File: src/rtl/xosera_bus_master.sv
// xosera_bus_master: 16-bit valid/ready register reads/writes as two byte cycles on the Xosera bus,
// plus a synchronizer and rising-edge pulse for the Xosera interrupt line.
module xosera_bus_master #(
    parameter int CS_SETUP = 1,
    parameter int CS_WIDTH = 4,
    parameter int CS_HOLD  = 2
) (
    input  logic        clk,
    input  logic        reset_i,
    input  logic        req_valid_i,
    output logic        req_ready_o,
    input  logic        req_rd_nwr_i,
    input  logic [3:0]  req_reg_num_i,
    input  logic [15:0] req_data_i,
    output logic        rsp_valid_o,
    output logic [15:0] rsp_data_o,
    output logic        busy_o,
    output logic        bus_cs_n_o,
    output logic        bus_rd_nwr_o,
    output logic [3:0]  bus_reg_num_o,
    output logic        bus_bytesel_o,
    output logic [7:0]  bus_data_o,
    output logic        bus_data_oe_o,
    input  logic [7:0]  bus_data_i,
    input  logic        bus_intr_i,
    output logic        intr_o
);
    localparam logic [1:0] IDLE = 2'd0, SETUP = 2'd1, STROBE = 2'd2, HOLD = 2'd3;
    localparam logic [7:0] SETUP_N = 8'(CS_SETUP - 1);
    localparam logic [7:0] WIDTH_N = 8'(CS_WIDTH - 1);
    localparam logic [7:0] HOLD_N  = 8'(CS_HOLD - 1);

    logic [1:0]  state_q, state_d;
    logic [7:0]  cnt_q, cnt_d;
    logic        byte_q, byte_d;
    logic        rd_nwr_q, rd_nwr_d;
    logic [3:0]  reg_q, reg_d;
    logic [15:0] data_q, data_d;
    logic [15:0] stage_q, stage_d;
    logic [15:0] rsp_data_q, rsp_data_d;
    logic        rsp_valid_q, rsp_valid_d;
    logic [2:0]  sync_q;
    logic        accept, last;

    assign req_ready_o = state_q == IDLE;
    assign accept      = req_valid_i & req_ready_o;
    assign last        = cnt_q == 8'd0;

    always_comb begin
        state_d     = state_q;
        cnt_d       = (state_q == IDLE || last) ? cnt_q : cnt_q - 8'd1;
        byte_d      = byte_q;
        rd_nwr_d    = rd_nwr_q;
        reg_d       = reg_q;
        data_d      = data_q;
        stage_d     = stage_q;
        rsp_data_d  = rsp_data_q;
        rsp_valid_d = 1'b0;
        case (state_q)
            IDLE: if (accept) begin
                state_d  = SETUP;
                cnt_d    = SETUP_N;
                byte_d   = 1'b0;
                rd_nwr_d = req_rd_nwr_i;
                reg_d    = req_reg_num_i;
                data_d   = req_data_i;
            end
            SETUP: if (last) begin
                state_d = STROBE;
                cnt_d   = WIDTH_N;
            end
            STROBE: if (last) begin
                state_d = HOLD;
                cnt_d   = HOLD_N;
                stage_d = byte_q ? {stage_q[15:8], bus_data_i} : {bus_data_i, stage_q[7:0]};
            end
            default: if (last) begin
                // byte 0 loops back for the odd byte; byte 1 completes the request
                state_d     = byte_q ? IDLE : SETUP;
                cnt_d       = SETUP_N;
                byte_d      = 1'b1;
                rsp_valid_d = byte_q;
                rsp_data_d  = (byte_q && rd_nwr_q) ? stage_q : rsp_data_q;
            end
        endcase
    end

    always_ff @(posedge clk or posedge reset_i) begin
        if (reset_i) begin
            state_q     <= IDLE;
            cnt_q       <= 8'd0;
            byte_q      <= 1'b0;
            rd_nwr_q    <= 1'b1;
            reg_q       <= 4'd0;
            data_q      <= 16'd0;
            stage_q     <= 16'd0;
            rsp_data_q  <= 16'd0;
            rsp_valid_q <= 1'b0;
            sync_q      <= 3'd0;
        end else begin
            state_q     <= state_d;
            cnt_q       <= cnt_d;
            byte_q      <= byte_d;
            rd_nwr_q    <= rd_nwr_d;
            reg_q       <= reg_d;
            data_q      <= data_d;
            stage_q     <= stage_d;
            rsp_data_q  <= rsp_data_d;
            rsp_valid_q <= rsp_valid_d;
            sync_q      <= {sync_q[1:0], bus_intr_i};
        end
    end

    assign busy_o        = state_q != IDLE;
    assign rsp_valid_o   = rsp_valid_q;
    assign rsp_data_o    = rsp_data_q;
    assign bus_cs_n_o    = state_q != STROBE;
    assign bus_data_oe_o = state_q != IDLE && !rd_nwr_q;
    assign bus_rd_nwr_o  = rd_nwr_q;
    assign bus_reg_num_o = reg_q;
    assign bus_bytesel_o = byte_q;
    assign bus_data_o    = byte_q ? data_q[7:0] : data_q[15:8];
    assign intr_o        = sync_q[1] & ~sync_q[2];
endmodule

File: config.mk
export PLATFORM = ihp-sg13g2
export DESIGN_NAME = xosera_bus_master
export DESIGN_NICKNAME = d
export VERILOG_FILES = /design/src/rtl/xosera_bus_master.sv
export SDC_FILE = /design/constraint.sdc
export NUM_CORES = 1
export LEC_CHECK = 0
export BUFFER_PORTS_ARGS = -buffer_cell sg13g2_buf_2
export CAP_MARGIN = 15
export CORE_MARGIN = 22
export CORE_UTILIZATION = 45
export CTS_BUF_LIST = sg13g2_buf_2 sg13g2_buf_4 sg13g2_buf_8
export DETAILED_ROUTE_END_ITERATION = 12
export HOLD_SLACK_MARGIN = 0.03
export PLACE_DENSITY = 0.7
export SYNTH_ARGS = -nofsm -noshare
export SYNTH_HDL_FRONTEND = slang
export SYNTH_SLANG_ARGS = --single-unit
File: constraint.sdc
create_clock -name clk -period 3.6 [get_ports clk]
set_input_delay 0.72 -clock clk [delete_from_list [all_inputs] [get_ports clk]]
set_output_delay 0.72 -clock clk [all_outputs]
set_load 0.05 [all_outputs]
# == After elaboration in Yosys (flattened, before gate mapping) ==
# Cells that the tools add are included.
# totals
register_bits,68
in_bits,33
out_inout_bits,36
wordCells,58
# classes
n_addsub,1
eq_ne,6
mux,18
n_bitwise,6
reduce_logical,16
# op_table
cell,count
$mux 8,6
$pmux 8 s3,1
$reduce_and 3->1,4
$logic_not 8->1,1
$mux 2,4
$sub 8x1->8 const B,1
$ne 2x2->1 const B,3
$pmux 2 s3,1
$mux 1,5
$not 1->1,4
$reduce_and 4->1,1
$reduce_bool 2->1,2
$reduce_or 3->1,1
$and 1x1->1,2
$eq 2x1->1 const B,1
$eq 2x2->1 const B,1
$logic_and 1x1->1,2
$logic_not 2->1,1
$ne 2x1->1 const B,1
$pmux 1 s2,1
$reduce_and 2->1,1
$reduce_or 2->1,1
$logic_not 1->1,1
$logic_or 1x1->1,1

# == Logic depth before layout (Yosys ltp) ==
# Gate-level depths: netlist of run 1.
# depth
word_depth,5
mapped_depth,6
depth_no_buf,5

# == Worst setup path before layout of run 1 ==
# No wires, ideal clock.
# synth_path
path_kind,register to output
start,reg state_q[1]
end,out busy_o
t_arrival_ns,1.102
required_ns,2.880
setup_slack_ns,1.778
stages_incl_launch_ff,3
path_buffers,0
path_cell_list,dfrbpq_1 -> nor2_1 -> inv_1
# synth_between
elab_chain_cells,1
# synth_lines
item,line_no,text
"start, declared",33,"logic [1:0] state_q, state_d;"
"start signal, assigned",101,state_q <= state_d;
$reduce_bool 2->1,114,assign busy_o = state_q != IDLE;
"end, declared",17,"output logic busy_o,"
# Every way passes these cells.

# == Final worst setup path of run 1 ==
# layout_path
start,reg byte_q (netlist: bus_bytesel_o)
end,out bus_data_o[0]
# layout_between
elab_chain_cells,1
# layout_lines
item,line_no,text
"start, declared",35,"logic byte_q, byte_d;"
"start signal, assigned",103,byte_q <= byte_d;
$mux 8,122,assign bus_data_o = byte_q ? data_q[7:0] : data_q[15:8];
"end, declared",22,"output logic [7:0] bus_data_o,"
# Every way passes these cells.

==> flow_summary.yaml, run 1 <==
critical_path:
  path_class: "flip-flop to primary output"
  cp-startpoint: "bus_bytesel_o$_DFFE_PP0P_"
  critPathMaxFanout: 8
  cp.required_ns: 2.88
  r2r_slack_ns: 1.95
  start_kind: "flip-flop"
  arrival_ns: 1.24
  end_kind: "primary output"
  rr_endpoint: "rsp_data_o[9]$_DFFE_PP0P_"
  rr_worst_depth: 6
  r2r_start: "cnt_q[0]$_DFF_PP0_"
  crit_end: "bus_data_o[0]"
sta:
  setup-tns-final_ns: 0
  max_freq_ghz: 0.5105
  drv_fanout: 1
  timing.final.hold_violations: 0
  slew_headroom: 0.7378
  timing.hold.ws_ns: 0.1947
  rsz0062_at_grt: "false"
  setup_viol: 0
  min_period_ns: 1.959
  worst_slew_pin_slew_ns: 0.6575
  timing.final.ws_setup_ns: 1.641
  finalMaxSlewViolations: 0
  fin_worst_skew_ns: 0.007570
  finalCritPeriodShare: 0.5442
synth:
  synth_top_cells_by_count: "68 x dfrbpq_1, 57 x mux2_1, 8 x inv_1"
  synth.distinct_cells: 26
  syn_nets: 231
  syn_inst: 198
  yosysSeqAreaShare: 0.6504
  synth.most_common_cell: "dfrbpq_1"
  synth-main-ff-cell: "dfrbpq_1"
  netlist_area_um2: 5122
  ys_ff_latch: 68
  avgSynthCellArea_um2: 25.87
  synth.area.top_cells: "dfrbpq_1 65%, mux2_1 20%, mux2_2 2.3%, a21oi_1 1.1%, nand3_1 1.1%"
  yosysTopAreaCell: "dfrbpq_1"
  synth_top_area_frac: 0.6504
  yosysWarningCount: 1
power_and_ir_drop:
  irDropWorstVdd_mv: 2.096
  pwr_density_cell_nw_per_um2: 305.0
  total_power_mw: 1.907
  leakage_nw: 356.3
routing:
  metal2_length_um: 4172
  drc: 0
  wl_metal3_um: 4076
  firstDrtPassIters: 4
  wire_per_inst_um: 27.46
  vias_per_cell: 5.774
  vias: 1761
  first_iter_violations: 70
  ant_nets: 0
  route.metal4.wl_um: 126
  drt_wl_total_um: 8375
final_layout:
  final_nets: 328
  design_area_um2: 6252
  multi_input_area_um2: 1686
  seqCellArea_um2: 3331
  drive_gt1_frac: 0.3213
  area_growth_pct: 22.07
  n_antenna_cell: 0
  nFillCells: 600
global_routing:
  grt_pass1_vias: 1957
  grt.total_usage: 0.05310
  antenna_found_initial: 0
  grt_max_degree: 17
  grt-ovfl-total: 0
  grt_pass1_wl_um: 12670
die:
  rows: 28
  start_util: 0.4542
  io_pins: 69
  fp.dieH_um: 150.7
  die_w_um: 150.7
  core_area_um2: 11280
  die_area_um2: 22710
  tap_cells: 0
cts:
  path_clk_slew_ns: 0.03
  cts_setup_buffers: 0
  ctsHoldBuffers: 0
  cts_tree: "done"
  htreeDepth: 4
  cts_resized: 0
  numCtsBuffers: 17
  root_buffer: "buf_4"
  clockBufferDepth: 2
  clk-insertion-delay-late_ns: 0.33
  cts.sinks: 68
min_path:
  min_path_type: "flip-flop to flip-flop"
placement:
  io_buffers: 68
  placed_area_um2: 5795
  gp_congestion: 0.5279
  dp_hpwl_um: 6401
  place_ws_ns: 1.770
outcome:
  status: "finished, violations left"
  failed_checks: "fanout limit"
run:
  max-cap-violations: 0
-- flip-flops by register name, summed over array words and instances, names as in the netlist --
register       cells
data_q            16
rsp_valid_o        1
stage_q           16
bus_reg_num_o      4
sync_q             3
cnt_q              8
state_q            2
bus_bytesel_o      1
rsp_data_o        16
bus_rd_nwr_o       1
-- power by group --
part,switching [mW],internal (mW)
Combinational,0.137,0.102
Clock,0.204,0.344
Sequential,0.0303,1.09
-- final cells by class --
cell class,instances,area share
clock buffer,17,0.06268
sequential,68,0.5328
clock inverter,12,0.01045
multi-input combinational,116,0.2696
inverter,8,0.006965
timing repair buffer,84,0.1175
-- through the flow --
stage	utilization	instances
2_1_floorplan	-	198
3_3_place_gp	0.5138	276
3_5_place_dp	0.5138	276
4_1_cts	0.5544	305
5_1_grt	0.5544	305
6_report	0.5544	305
-- metal layers --
metal | up-vias | part of all wire | GRT usage
Metal5 | - | 0 | 0
Metal4 | 0 | 0.015 | 0
Metal3 | 22 | 0.49 | 0.09137
Metal2 | 780 | 0.50 | 0.1248
Metal1 | 959 | - | -
-- cells by family after synthesis --
group	after synthesis	share of synthesized area
mux	63	0.2253
xor+xnor	2	0.005668
compound gates	14	0.02549
simple gates	37	0.07262
buf+inv	14	0.02055
flops	68	0.6504
-- how the worst min path moves through the flow --
stage / start / endpoint / depth (start not counted) / slack, ns
after floorplan: sync_q[0]$_DFF_PP0_ / sync_q[1]$_DFF_PP0_ / 0 / 0.18
after global placement: sync_q[0]$_DFF_PP0_ / sync_q[1]$_DFF_PP0_ / 0 / 0.19
after detailed placement: sync_q[0]$_DFF_PP0_ / sync_q[1]$_DFF_PP0_ / 0 / 0.19
after CTS: sync_q[0]$_DFF_PP0_ / sync_q[1]$_DFF_PP0_ / 0 / 0.20
after global routing: sync_q[0]$_DFF_PP0_ / sync_q[1]$_DFF_PP0_ / 0 / 0.20
final: sync_q[0]$_DFF_PP0_ / sync_q[1]$_DFF_PP0_ / 0 / 0.19
-- cells in the final DEF, fill, tap and decap left out, drive strengths merged, types with 3 or more instances in the layout --
| cell type | instances |
|---|---|
| inv | 20 |
| a21oi | 6 |
| nor3 | 3 |
| buf | 101 |
| nor2 | 6 |
| nand2 | 7 |
| and2 | 3 |
| dfrbpq | 68 |
| mux2 | 63 |
| nand3 | 6 |
| o21ai | 6 |
-- worst max-delay path: stages (launching register included) --
cell      delay, ns
dfrbpq_1       0.27
buf_1          0.27
mux2_1         0.22
buf_2          0.14
Power figures use the tool's default switching activity.
==> inputs of run 2 (changes only) <==
--- a/config.mk
+++ b/config.mk
@@ -12,7 +12,7 @@
 export CTS_BUF_LIST = sg13g2_buf_2 sg13g2_buf_4 sg13g2_buf_8
 export DETAILED_ROUTE_END_ITERATION = 12
 export HOLD_SLACK_MARGIN = 0.03
-export PLACE_DENSITY = 0.7
+export PLACE_DENSITY = 0.73
 export SYNTH_ARGS = -nofsm -noshare
 export SYNTH_HDL_FRONTEND = slang
 export SYNTH_SLANG_ARGS = --single-unit
==> constraint.sdc (replaced) <==
create_clock -name clk -period 1.7 [get_ports clk]
set_input_delay 0.34 -clock clk [delete_from_list [all_inputs] [get_ports clk]]
set_output_delay 0.34 -clock clk [all_outputs]
set_load 0.05 [all_outputs]
==> flow_summary.yaml, run 2 (same netlist as run 1, synthesis figures left out) <==
outcome:
  status: "finished, violations left"
  failed_checks: "fanout limit"
routing:
  metal2_length_um: 4528
  drc: 0
  ant_nets: 0
  vias_per_cell: 5.551
  wl_metal3_um: 3910
  firstDrtPassIters: 4
  drt_wl_total_um: 8575
  wire_per_inst_um: 27.48
  route.metal4.wl_um: 136
  vias: 1732
  first_iter_violations: 67
power_and_ir_drop:
  pwr_density_cell_nw_per_um2: 641.1
  irDropWorstVdd_mv: 4.186
  total_power_mw: 4.044
  leakage_nw: 351.8
sta:
  setup_viol: 0
  fin_worst_skew_ns: 0.004044
  slew_headroom: 0.8953
  drv_fanout: 1
  rsz0062_at_grt: "false"
  worst_slew_pin_slew_ns: 0.2624
  finalCritPeriodShare: 0.8720
  timing.final.hold_violations: 0
  min_period_ns: 1.482
  finalMaxSlewViolations: 0
  max_freq_ghz: 0.6746
  setup-tns-final_ns: 0
global_routing:
  antenna_found_initial: 0
  grt-ovfl-total: 0
  grt_pass1_vias: 1937
  grt.total_usage: 0.05564
  grt_max_degree: 17
  grt_pass1_wl_um: 13010
critical_path:
  cp.required_ns: 1.36
  start_kind: "flip-flop"
  cp.buffers_inverters: 2
  cp_top_family: "buffers and inverters"
  critPathMaxFanout: 8
  arrival_ns: 1.14
  cp_common_cell: "buf_2"
  end_kind: "primary output"
  cp_cell_sequence: "buf_2 > mux2_1 > buf_2"
  slowest_delay_ns: 0.27
  path_class: "flip-flop to primary output"
  slowest_stage: "dfrbpq_1"
cts:
  cts.sinks: 68
  numCtsBuffers: 17
  clk-insertion-delay-late_ns: 0.33
  clockBufferDepth: 2
  htreeDepth: 4
  cts_tree: "done"
  path_clk_slew_ns: 0.03
  root_buffer: "buf_4"
  ctsHoldBuffers: 0
final_layout:
  final_common_cell: "buf_2"
  n_antenna_cell: 0
  area_growth_pct: 23.17
  layout_common_cells: "71 x buf_2, 68 x dfrbpq_1, 57 x mux2_1"
  nFillCells: 599
  multi_input_area_um2: 1686
  seqCellArea_um2: 3331
  drive_gt1_frac: 0.3237
  final_nets: 335
placement:
  io_buffers: 68
  gp_congestion: 0.5416
  dp_hpwl_um: 6635
min_path:
  min_path_type: "input port to flip-flop"
die:
  start_util: 0.4542
  die_w_um: 150.7
  rows: 28
  fp.dieH_um: 150.7
  die_area_um2: 22710
  tap_cells: 0
  io_pins: 69
  core_area_um2: 11280
run:
  max-cap-violations: 0
-- run 2: changes by cell type in the layout (fill, tap and decap cells not counted), sizes merged --
cell  before  now
buf      101  108
-- run 2: where the power goes --
part | switching (mW) | total, mW | internal (mW)
logic | 0.294 | 0.513 | 0.219
registers | 0.0632 | 2.37 | 2.31
clock network | 0.431 | 1.16 | 0.729
-- run 2: layout make-up --
class                      instances  area share
inverter                           8    0.007190
clock inverter                    12     0.01035
sequential                        68      0.5280
multi-input combinational        116      0.2672
clock buffer                      17     0.06212
timing repair buffer              91      0.1251
-- run 2: metrics by stage --
| stage | area [um2] | utilization | hold WS, ns | worst slack (ns) | instances |
|---|---|---|---|---|---|
| 2_1_floorplan | 5124 | - | 0.1836 | 0.09632 | 198 |
| 3_3_place_gp | 5850 | 0.5187 | 0.1837 | 0.3278 | 283 |
| 3_5_place_dp | 5850 | 0.5187 | 0.1850 | 0.2798 | 283 |
| 4_1_cts | 6307 | 0.5592 | 0.07549 | 0.08350 | 312 |
| 5_1_grt | 6309 | 0.5594 | 0.05839 | 0.09967 | 312 |
| 6_report | 6309 | 0.5594 | 0.09428 | 0.2176 | 312 |
-- run 2: routing by layer --
| layer | vias to the layer above | share of wire | GRT usage |
|---|---|---|---|
| Metal5 | - | 0 | 0 |
| Metal4 | 0 | 0.016 | 0 |
| Metal3 | 22 | 0.46 | 0.08868 |
| Metal2 | 732 | 0.53 | 0.1401 |
| Metal1 | 978 | - | - |
-- run 2: worst reg2reg max path, delay by kind of cell (launching register included) --
kind	cells	stage delay, ns
buffers and inverters	1	0.21
flip-flops	1	0.21
multiplexers	1	0.20
AND/OR/NAND/NOR	3	0.66
-- run 2: final timing paths --
kind | from | to | slack, ns | depth (start not counted)
max in group asynchronous | reset_i | bus_reg_num_o[3]$_DFFE_PP0P_ | 1.01 | 4
worst min register to register | sync_q[0]$_DFF_PP0_ | sync_q[1]$_DFF_PP0_ | 0.19 | 0
worst max-delay path | bus_bytesel_o$_DFFE_PP0P_ | bus_data_o[7] | 0.22 | 3
worst max register to register | cnt_q[1]$_DFF_PP0_ | rsp_data_o[10]$_DFFE_PP0P_ | 0.29 | 5
min in group asynchronous | reset_i | bus_rd_nwr_o$_DFFE_PP1P_ | 0.24 | 2
worst min-delay path | bus_intr_i | sync_q[0]$_DFF_PP0_ | 0.09 | 1
-- run 2: what timing repair did --
| item | CTS | global route |
|---|---|---|
| resized for setup | 0 | 1 |
| endpoints found under the setup margin | 0 | 6 |
| setup buffers | 0 | 0 |
